## config.mk

```make
export PLATFORM = asap7
export DESIGN_NAME = apb_req_arbiter
export DESIGN_NICKNAME = d
export VERILOG_FILES = /design/src/rtl/apb_req_arbiter.sv
export SDC_FILE = /design/constraint.sdc
export NUM_CORES = 1
export LEC_CHECK = 0
export BUFFER_PORTS_ARGS = -buffer_cell BUFx2_ASAP7_75t_R
export CORE_AREA = 1 1 9.3 9.5
export CORNER = BC
export CTS_BUF_LIST = BUFx2_ASAP7_75t_R BUFx4_ASAP7_75t_R BUFx8_ASAP7_75t_R
export CTS_CLUSTER_SIZE = 14
export DETAILED_ROUTE_END_ITERATION = 8
export DIE_AREA = 0 0 10.3 10.5
export GPL_TIMING_DRIVEN = 1
export PLACE_DENSITY = 0.77
export SYNTH_ARGS = -nofsm -noshare
export SYNTH_HDL_FRONTEND = slang
export SYNTH_SLANG_ARGS = --single-unit
```

## constraint.sdc

```tcl
# times in ps, capacitances in fF
create_clock -name clk -period 350 [get_ports clk]
set_input_delay 87.5 -clock clk [delete_from_list [all_inputs] [get_ports clk]]
set_output_delay 87.5 -clock clk [all_outputs]
set_load 5 [all_outputs]
```

## src/rtl/apb_req_arbiter.sv

```systemverilog
// -----------------------------------------------------------------------------
// apb_req_arbiter
// Two-requester round-robin arbiter driving a single APB master port.
// One transfer at a time: IDLE -> SETUP -> ACCESS -> DONE -> IDLE.
// Every output is registered (computed from the next state and captured on clk).
//
// Ports
//   clk        : clock, all state changes on the rising edge
//   reset_b    : asynchronous active-low reset
//   req        : per-requester level request (bit i = requester i)
//   req_write  : per-requester direction (1 = write)
//   req_addr   : per-requester address, requester i at [i*PADDR_WL +: PADDR_WL]
//   req_wdata  : per-requester write data, requester i at [i*PDATA_WL +: PDATA_WL]
//   done       : one-cycle completion pulse to the granted requester
//   err        : high with done when the transfer timed out
//   rdata      : read data of the last successful read
//   busy       : high whenever the FSM is not in IDLE
//   psel/penable/pwrite/paddr/pwdata : APB request to the slave
//   pready/prdata                    : APB response from the slave
// -----------------------------------------------------------------------------
module apb_req_arbiter #(
  parameter int PADDR_WL = 4,
  parameter int PDATA_WL = 8,
  parameter int TIMEOUT  = 15
) (
  input  logic                  clk,
  input  logic                  reset_b,
  input  logic [1:0]            req,
  input  logic [1:0]            req_write,
  input  logic [2*PADDR_WL-1:0] req_addr,
  input  logic [2*PDATA_WL-1:0] req_wdata,
  output logic [1:0]            done,
  output logic                  err,
  output logic [PDATA_WL-1:0]   rdata,
  output logic                  busy,
  output logic                  psel,
  output logic                  penable,
  output logic                  pwrite,
  output logic [PADDR_WL-1:0]   paddr,
  output logic [PDATA_WL-1:0]   pwdata,
  input  logic                  pready,
  input  logic [PDATA_WL-1:0]   prdata
);

  typedef enum logic [1:0] {
    S_IDLE   = 2'd0,
    S_SETUP  = 2'd1,
    S_ACCESS = 2'd2,
    S_DONE   = 2'd3
  } state_t;

  // Last wait-count value before the abort fires (counter starts at 0 in the
  // first ACCESS cycle, so TIMEOUT low cycles end when it reaches TIMEOUT-1).
  localparam logic [7:0] LP_WAIT_LAST = 8'(TIMEOUT - 1);

  state_t              r_state;
  state_t              w_state_nxt;
  logic                r_gnt;
  logic                w_gnt_nxt;
  logic                r_last;
  logic                w_last_nxt;
  logic [7:0]          r_wait;
  logic [7:0]          w_wait_nxt;
  logic                w_sel;

  logic [1:0]          r_done;
  logic [1:0]          w_done_nxt;
  logic                r_err;
  logic                w_err_nxt;
  logic [PDATA_WL-1:0] r_rdata;
  logic [PDATA_WL-1:0] w_rdata_nxt;
  logic                r_busy;
  logic                w_busy_nxt;
  logic                r_psel;
  logic                w_psel_nxt;
  logic                r_penable;
  logic                w_penable_nxt;
  logic                r_pwrite;
  logic                w_pwrite_nxt;
  logic [PADDR_WL-1:0] r_paddr;
  logic [PADDR_WL-1:0] w_paddr_nxt;
  logic [PDATA_WL-1:0] r_pwdata;
  logic [PDATA_WL-1:0] w_pwdata_nxt;

  // Round-robin pick: on contention the requester not served last wins;
  // a lone requester wins outright (req[1] alone selects 1, otherwise 0).
  always_comb begin
    w_sel = 1'b0;
    if (req == 2'b11) begin
      w_sel = ~r_last;
    end else begin
      w_sel = req[1];
    end
  end

  // Next-state and next-output logic.
  always_comb begin
    w_state_nxt   = r_state;
    w_gnt_nxt     = r_gnt;
    w_last_nxt    = r_last;
    w_wait_nxt    = r_wait;
    w_done_nxt    = 2'b00;
    w_err_nxt     = 1'b0;
    w_rdata_nxt   = r_rdata;
    w_psel_nxt    = 1'b0;
    w_penable_nxt = 1'b0;
    w_pwrite_nxt  = r_pwrite;
    w_paddr_nxt   = r_paddr;
    w_pwdata_nxt  = r_pwdata;

    case (r_state)
      S_IDLE: begin
        if (|req) begin
          w_state_nxt  = S_SETUP;
          w_gnt_nxt    = w_sel;
          w_psel_nxt   = 1'b1;
          w_pwrite_nxt = w_sel ? req_write[1] : req_write[0];
          w_paddr_nxt  = w_sel ? req_addr[2*PADDR_WL-1:PADDR_WL]
                               : req_addr[PADDR_WL-1:0];
          w_pwdata_nxt = w_sel ? req_wdata[2*PDATA_WL-1:PDATA_WL]
                               : req_wdata[PDATA_WL-1:0];
        end else begin
          w_state_nxt = S_IDLE;
        end
      end
      S_SETUP: begin
        w_state_nxt   = S_ACCESS;
        w_psel_nxt    = 1'b1;
        w_penable_nxt = 1'b1;
        w_wait_nxt    = 8'd0;
      end
      S_ACCESS: begin
        if (pready) begin
          w_state_nxt = S_DONE;
          w_last_nxt  = r_gnt;
          w_done_nxt  = r_gnt ? 2'b10 : 2'b01;
          if (!r_pwrite) begin
            w_rdata_nxt = prdata;
          end else begin
            w_rdata_nxt = r_rdata;
          end
        end else if (r_wait == LP_WAIT_LAST) begin
          w_state_nxt = S_DONE;
          w_last_nxt  = r_gnt;
          w_done_nxt  = r_gnt ? 2'b10 : 2'b01;
          w_err_nxt   = 1'b1;
        end else begin
          w_wait_nxt    = r_wait + 8'd1;
          w_psel_nxt    = 1'b1;
          w_penable_nxt = 1'b1;
        end
      end
      S_DONE: begin
        w_state_nxt = S_IDLE;
      end
      default: begin
        w_state_nxt = S_IDLE;
      end
    endcase

    w_busy_nxt = (w_state_nxt != S_IDLE);
  end

  // State, arbitration bookkeeping and registered outputs.
  always_ff @(posedge clk or negedge reset_b) begin
    if (!reset_b) begin
      r_state   <= S_IDLE;
      r_gnt     <= 1'b0;
      r_last    <= 1'b1;
      r_wait    <= 8'd0;
      r_done    <= 2'b00;
      r_err     <= 1'b0;
      r_rdata   <= '0;
      r_busy    <= 1'b0;
      r_psel    <= 1'b0;
      r_penable <= 1'b0;
      r_pwrite  <= 1'b0;
      r_paddr   <= '0;
      r_pwdata  <= '0;
    end else begin
      r_state   <= w_state_nxt;
      r_gnt     <= w_gnt_nxt;
      r_last    <= w_last_nxt;
      r_wait    <= w_wait_nxt;
      r_done    <= w_done_nxt;
      r_err     <= w_err_nxt;
      r_rdata   <= w_rdata_nxt;
      r_busy    <= w_busy_nxt;
      r_psel    <= w_psel_nxt;
      r_penable <= w_penable_nxt;
      r_pwrite  <= w_pwrite_nxt;
      r_paddr   <= w_paddr_nxt;
      r_pwdata  <= w_pwdata_nxt;
    end
  end

  assign done    = r_done;
  assign err     = r_err;
  assign rdata   = r_rdata;
  assign busy    = r_busy;
  assign psel    = r_psel;
  assign penable = r_penable;
  assign pwrite  = r_pwrite;
  assign paddr   = r_paddr;
  assign pwdata  = r_pwdata;

endmodule

```

# Yosys cells after proc, flatten, opt, wreduce, memory -nomap -nowiden
# Cells that the tools add are included.
[classes] addsub=1 eq_ne=7 muxes=25 bitwise_logic=2 n_reduce_logical=9
[ops] op="2-to-1 mux 8 bit" count=3
[ops] op="case mux 8 bit (2 select lines)" count=1
[ops] op="2-to-1 mux 2 bit" count=6
[ops] op="2-to-1 mux 1 bit" count=11
[ops] op="adder 8 x 1 -> 8 bit, second input constant" count=1
[ops] op="== test 8 x 4 -> 1 bit, second input constant" count=1
[ops] op="case mux 2 bit (4 select lines)" count=1
[ops] op="== test 2 bit, second input constant" count=3
[ops] op="AND reduction 3 bit" count=2
[ops] op="nonzero test 2 bit" count=3
[ops] op="2-to-1 mux 4 bit" count=1
[ops] op="!= test 2 bit, second input constant" count=2
[ops] op="AND reduction 2 bit" count=2
[ops] op="case mux 1 bit (3 select lines)" count=1
[ops] op="== test 2 x 1 -> 1 bit, second input constant" count=1
[ops] op="logical NOT 2 bit" count=1
[ops] op="inverter 1 bit" count=2
[ops] op="case mux 1 bit (2 select lines)" count=1
[ops] op="OR reduction 2 bit" count=1
[totals] register_bits=39 wordCells=57

# Depth between registers and ports, before layout
# Gate-level depths: netlist of the first run.
[depth] ltp_word=5 mapped_depth=7 ltp_nobuf=4

# Least setup slack after synthesis of the first run
# No wires, ideal clock.
[synth_timing] path_type="in2reg" from="in req[0]" to="reg r_paddr[0] (netlist: paddr[0])" t_arrival_ps=175.2 required_time_ps=334.7 path_slack_ps=159.5 path_stages=5 path_buffers=1 cell_sequence="INVx1 -> OAI21x1 -> BUFx3 -> AOI211x1 -> AOI21x1"
[synth_between] elab_chain_cells=3
[synth_lines] item="start: declaration" line_no="28" source="input logic [1:0] req,"
[synth_lines] item="== test 2 bit" line_no="89" source="if (req == 2'b11) begin"
[synth_lines] item="2-to-1 mux 1 bit" line_no="89"
[synth_lines] item="2-to-1 mux 4 bit" line_no="118" source="w_paddr_nxt = w_sel ? req_addr[2*PADDR_WL-1:PADDR_WL]"
[synth_lines] item="end signal: assignment" line_no="192" source="r_paddr <= w_paddr_nxt;"
[synth_lines] item="end: declaration" line_no="80" source="logic [PADDR_WL-1:0] r_paddr;"
# Parallel ways exist; a longest one is shown, timed or not.
# A chain may end at the register's enable or synchronous reset.

# Worst setup path in the final report of the first run
[layout_timing] from="in req[0]" to="reg r_pwdata[5] (netlist: pwdata[5])"
[layout_between] elab_chain_cells=3
[layout_lines] item="== test 2 bit" line_no="89"
[layout_lines] item="2-to-1 mux 1 bit" line_no="89"
[layout_lines] item="2-to-1 mux 8 bit" line_no="120" source="w_pwdata_nxt = w_sel ? req_wdata[2*PDATA_WL-1:PDATA_WL]"
[layout_lines] item="end signal: assignment" line_no="193" source="r_pwdata <= w_pwdata_nxt;"
[layout_lines] item="end: declaration" line_no="82" source="logic [PDATA_WL-1:0] r_pwdata;"
# Parallel ways exist; a longest one is shown, timed or not.

==> flow_metrics.tcl, run 1 <==
set metrics [dict create \
    clk_pin_slew_ps 27 \
    core_um2 69.2 \
    diodes 0 \
    cts_buffer_depth 2 \
    cts_setup_buffers 0 \
    yosys.area.top_type "DFFASRHQNx1" \
    io_pins 66 \
    syn2layout_area_growth_pct 27.3 \
    path_buf_inv 2 \
    grt_pass1_wl_um 925 \
    cp_cell_sequence "BUFx2 > INVx1 > OAI21x1 > AOI211x1 > AOI21x1" \
    path_class "primary input to flip-flop" \
    period_share_pct 62.6 \
    min_from "r_gnt$_DFFE_PN0P_" \
    via_count 2158 \
    relSlewSlack_pct 57.1 \
    finalNetCount 335 \
    ctsResizeCount 0 \
    port-buffer-count 65 \
    critical_path.max_stage_delay_ps 58 \
    insertion_delay_ps 39 \
    finalNonFillerCells 359 \
    finalMaxSlewViolations 0 \
    final_util_pct 54.5 \
    r2r_end "pwdata[5]$_DFFE_PN0P_" \
    synth_seq_cells 39 \
    cts_sinks 39 \
    cp-start-kind "primary input" \
    synth.avg_cell_area_um2 0.151 \
    floorplan.initialDensity_pct 42.8 \
    ant_nets 0 \
    drv_cap 0 \
    wl_m3_um 260 \
    via_per_inst 6.01 \
    final_hold_viol_count 0 \
    routed_wl_um 552 \
    ys_warn_count 1 \
    finClkSkew_ps 3.73 \
    max_freq_ghz 4.56 \
    grt_pass1_vias 2039 \
    end_kind "flip-flop" \
    rr_worst_depth 3 \
    worstMarginPinSlew_ps 137 \
    status "finished, final reports clean" \
    dieHeight_um 10.5 \
    dieArea_um2 108 \
    drt_iter0_drc 40 \
    seq_area_frac_synth_pct 50.0 \
    p_leak_uw 0.0156 \
    wire_per_inst_um 1.54 \
    power-per-cell-area_nw_per_um2 21400 \
    track_usage_pct 6.53 \
    crit_arrival_ps 243 \
    synth_area_um2 29.6 \
    setup_viol 0 \
    synth_top_area_share_pct 50.0 \
    cts-buffers-inserted 5 \
    synthCells 196 \
    drc 0 \
    root_buffer "BUFx2" \
    place_area_um2 37.0 \
    hold_class "flip-flop to flip-flop" \
    gp_congestion 0.509 \
    synth.area.top_cells "DFFASRHQNx1 50%, AOI211x1 7.7%, AOI21x1 6.3%, OA211x2 5.9%, INVx1 5.8%" \
    placed_cells 351 \
    timing.rr.start "r_last$_DFFE_PN1P_" \
    peakVddDrop_uv 4320 \
    cts_htree_levels 2 \
    fin_setup_tns_ps 0 \
    rrSetupSlack_ps 138 \
    grt_max_degree 40 \
    dr_wl_m4_um 62 \
    cts_tree "built" \
    fin_crit_ps 219 \
    fill_cells 392 \
    grt_overflow 0 \
    power_uw 805 \
    required_ps 374 \
    cp_slowest_cell "OAI21x1" \
    hold_end "done[1]$_DFF_PN0_" \
    synth_cell_types 30 \
    postCtsHoldBufs 0 \
    drtPass1Iterations 4 \
    wl_m2_um 201 \
    rsz0062_at_grt "no" \
    layout-drive-gt1-share_pct 34.7 \
    fin_area_um2 37.7 \
    cp_top_family "compound AO/OA/AOI/OAI gates" \
    std_cell_rows 31 \
    hold_depth 1 \
    dp_hpwl_um 423 \
    crit_fanout 14 \
    die_x_um 10.3 \
]
## sequential cells by signal (all words and copies together) (netlist names)
register	cells
done	2
pwrite	1
psel	1
pwdata	8
r_last	1
r_state	2
r_wait	8
rdata	8
paddr	4
busy	1
r_gnt	1
err	1
penable	1
## worst reg2reg max path, stage delays in order (launching register included)
cell and delay, ps:
DFFASRHQNx1 77, OAI21x1 68, AOI211x1 38, AOI21x1 15
## cell type report
class | instances | area (um2) | share of cell area [%]
tie | 39 | 1.71 | 4.53
inverter | 40 | 1.78 | 4.72
clock buffer | 6 | 0.539 | 1.43
tap | 62 | 1.81 | 4.80
clock inverter | 2 | 0.131 | 0.348
sequential | 39 | 14.8 | 39.2
timing repair buffer | 66 | 4.83 | 12.8
multi-input combinational | 105 | 12.1 | 32.1
## layout by cell type, fill, tap and decap left out, drive strengths merged
master,synthesis,layout
OA21,3,3
INV,40,42
XOR2,2,2
AND4,3,3
NOR3,1,1
OR5,2,2
TIEHI,1,39
NAND2,3,3
AND2,4,4
AO21,11,11
AND5,1,1
AOI21,16,16
OR3,5,5
AO31,1,1
AO221,2,2
AND3,6,6
OR4,2,2
DFFASRHQN,39,39
AO32,1,1
AOI211,13,13
NOR2,11,11
OA211,15,15
BUF,11,72
OAI21,3,3
## Yosys cell counts
library cell  count
AO32x1            1
AND4x2            1
BUFx3             3
OR3x1             4
BUFx4f            1
AO21x2            1
OR3x4             1
AO21x1           10
BUFx2             7
NOR3x1            1
NAND2x1           3
AOI21x1          16
AO221x1           2
AND3x1            6
OA211x2          15
TIEHIx1           1
OR4x1             2
AND5x1            1
DFFASRHQNx1      39
AND2x2            4
AO31x2            1
NOR2x1           11
OR5x1             2
AND4x1            2
INVx1            39
OA21x2            3
AOI211x1         13
INVx3             1
OAI21x1           3
XOR2x2            2
## power by group
group	switching (uW)	internal, uW
combinational	241	154
clock	54.5	34.7
sequential	67.1	254
total	363	442
## per-layer routing
layer	track usage [%]	vias up	part of all wire, %
M4	3.05	31	11
M7	0	-	0
M3	12.3	145	47
M2	14.2	1155	36
M6	0	0	0
M1	-	827	-
M5	2.61	0	4.9
## worst max-delay path by stage
stage / startpoint / to / slack (ps) / cells after the start
floorplan: req[0] / paddr[0]$_DFFE_PN0P_ / 160 / 5
global placement: req[0] / pwdata[6]$_DFFE_PN0P_ / 98 / 5
detailed placement: req[0] / paddr[2]$_DFFE_PN0P_ / 94 / 5
CTS: pwrite$_DFFE_PN0P_ / pwrite / 135 / 2
global route: req[0] / paddr[2]$_DFFE_PN0P_ / 126 / 5
finish: req[0] / pwdata[5]$_DFFE_PN0P_ / 131 / 5
## per-stage QoR
| stage | setup slack (ps) | hold slack [ps] |
|---|---|---|
| after global placement | 98.1 | 39.5 |
| after global routing | 126 | 40.8 |
| after detailed placement | 94.2 | 39.7 |
| final | 131 | 39.3 |
| after CTS | 135 | 40.2 |
| after floorplan | 160 | 38.1 |
## logic make-up after synthesis
group / after synthesis / share of synthesized area, %
DFF: 39 / 50.0
xor gates and xnor gates: 2 / 1.08
other: 1 / 0.148
AOI/OAI and AO/OA: 65 / 27.6
and+or+nand+nor: 38 / 12.2
buffers and inverters: 51 / 9.01
(Power assumes the default switching activity.)
==> run 2, diff against run 1 <==
Clock period 350 ps to 220 ps, I/O delays scaled along.
==> flow_metrics.tcl, run 2 (synthesis gave the netlist of run 1 again) <==
set metrics [dict create \
    status "finished, final reports clean" \
    routed_wl_um 550 \
    path_class "flip-flop to flip-flop" \
    peakVddDrop_uv 6980 \
    wire_per_inst_um 1.51 \
    io_pins 66 \
    hold_end "rdata[2]$_DFFE_PN0P_" \
    diodes 0 \
    drv_cap 0 \
    fin_hold_ws_ps 25.4 \
    rr_worst_depth 4 \
    period_share_pct 83.3 \
    end_kind "flip-flop" \
    grt_pass1_vias 2082 \
    root_buffer "BUFx2" \
    via_count 2169 \
    worstMarginPinSlew_ps 96.1 \
    fin_crit_ps 183 \
    grt_overflow 0 \
    std_cell_rows 31 \
    timing.rr.start "r_state[0]$_DFF_PN0_" \
    cts_sinks 39 \
    cts_htree_levels 2 \
    gp_congestion 0.528 \
    max_freq_ghz 5.46 \
    dp_hpwl_um 433 \
    drt_iter0_drc 39 \
    finClkSkew_ps 3.61 \
    syn2layout_area_growth_pct 28.7 \
    finalNetCount 340 \
    min_from "prdata[2]" \
    setup.worst_path.start "r_state[0]$_DFF_PN0_" \
    cp_cell_sequence "INVx1 > NAND2x1 > AND5x1 > AO221x1" \
    wl_m2_um 213 \
    grt_max_degree 30 \
    cts_tree "built" \
    die_x_um 10.3 \
    track_usage_pct 6.59 \
    insertion_delay_ps 40 \
    hold_depth 2 \
    fin_setup_tns_ps 0 \
    layout-drive-gt1-share_pct 35.8 \
    port-buffer-count 65 \
    rrSetupSlack_ps 37 \
    power-per-cell-area_nw_per_um2 33600 \
    wl_m3_um 255 \
    cts_setup_buffers 0 \
    drc 0 \
    r2r_end "r_wait[5]$_DFFE_PN0P_" \
    layout_commonest_cell "BUFx2" \
    cts-buffers-inserted 5 \
    p_leak_uw 0.0159 \
    final_hold_viol_count 0 \
    ctsResizeCount 0 \
    postCtsHoldBufs 0 \
    cts_buffer_depth 2 \
    cp_slowest_cell "DFFASRHQNx1" \
    clk_pin_slew_ps 27 \
    hold_class "primary input to flip-flop" \
    critical_path.max_stage_delay_ps 57 \
    required_ps 246 \
    relSlewSlack_pct 70.0 \
    fin_area_um2 38.1 \
    ant_nets 0 \
    floorplan.initialDensity_pct 42.8 \
    dr_wl_m4_um 54 \
    setup_viol 0 \
    top_layer_used "M5" \
    drtPass1Iterations 3 \
    cp-start-kind "flip-flop" \
    fin_ws_ps 36.8 \
    crit_fanout 10 \
    pre_cts_slack_ps 42.0 \
    grt_pass1_wl_um 941 \
    finalMaxSlewViolations 0 \
    core_um2 69.2 \
    via_per_inst 5.96 \
    place_area_um2 37.5 \
    rsz0062_at_grt "no" \
    crit_arrival_ps 209 \
    final_cell_mix "70 x BUFx2, 39 x INVx1, 39 x DFFASRHQNx1, 39 x TIEHIx1, 16 x AOI21x1" \
    dieArea_um2 108 \
    dieHeight_um 10.5 \
]
-- run 2: how the worst max path moves through the flow --
stage | to | cells past startpoint | slack (ps)
2_1_floorplan | r_wait[3]$_DFFE_PN0P_ | 4 | 50
3_3_place_gp | r_gnt$_DFFE_PN0P_ | 6 | 44
3_5_place_dp | paddr[0]$_DFFE_PN0P_ | 6 | 42
4_1_cts | pwrite | 2 | 36
5_1_grt | paddr[0]$_DFFE_PN0P_ | 5 | 30
6_report | r_wait[5]$_DFFE_PN0P_ | 4 | 37
-- run 2: metal layers --
metal  global-route usage [%]  vias up
M2                       14.6     1166
M7                          0        -
M4                       2.72       35
M6                          0        0
M5                       2.77        0
M1                          -      837
M3                       12.4      131
-- run 2: metrics by stage --
step	instances	utilization, %	total power [uW]
floorplan	234	-	1010
global placement	356	54.2	1150
detailed placement	356	54.2	1160
CTS	364	55.1	1290
global route	364	55.1	1330
finish	364	55.1	1280
-- run 2: critical path, delay by kind of cell (launching register included) --
family | cells | cell delay (ps)
AO/OA/AOI/OAI | 1 | 19
buffers and inverters | 1 | 23
flip-flops | 1 | 57
AND/OR/NAND/NOR | 2 | 70
-- run 2: report_power, final --
part	leakage (uW)	switching, uW	internal, uW
sequential	0.00447	92.7	403
clock	0.000381	92.5	39.0
combinational	0.0111	399	253
-- run 2: area by class of cell --
type,count,area (um2)
tie,39,1.71
clock buffer,5,0.365
multi-input combinational,105,12.1
sequential,39,14.8
tap,62,1.81
inverter,40,1.78
clock inverter,3,0.233
fill,370,31.1
timing repair buffer,71,5.32
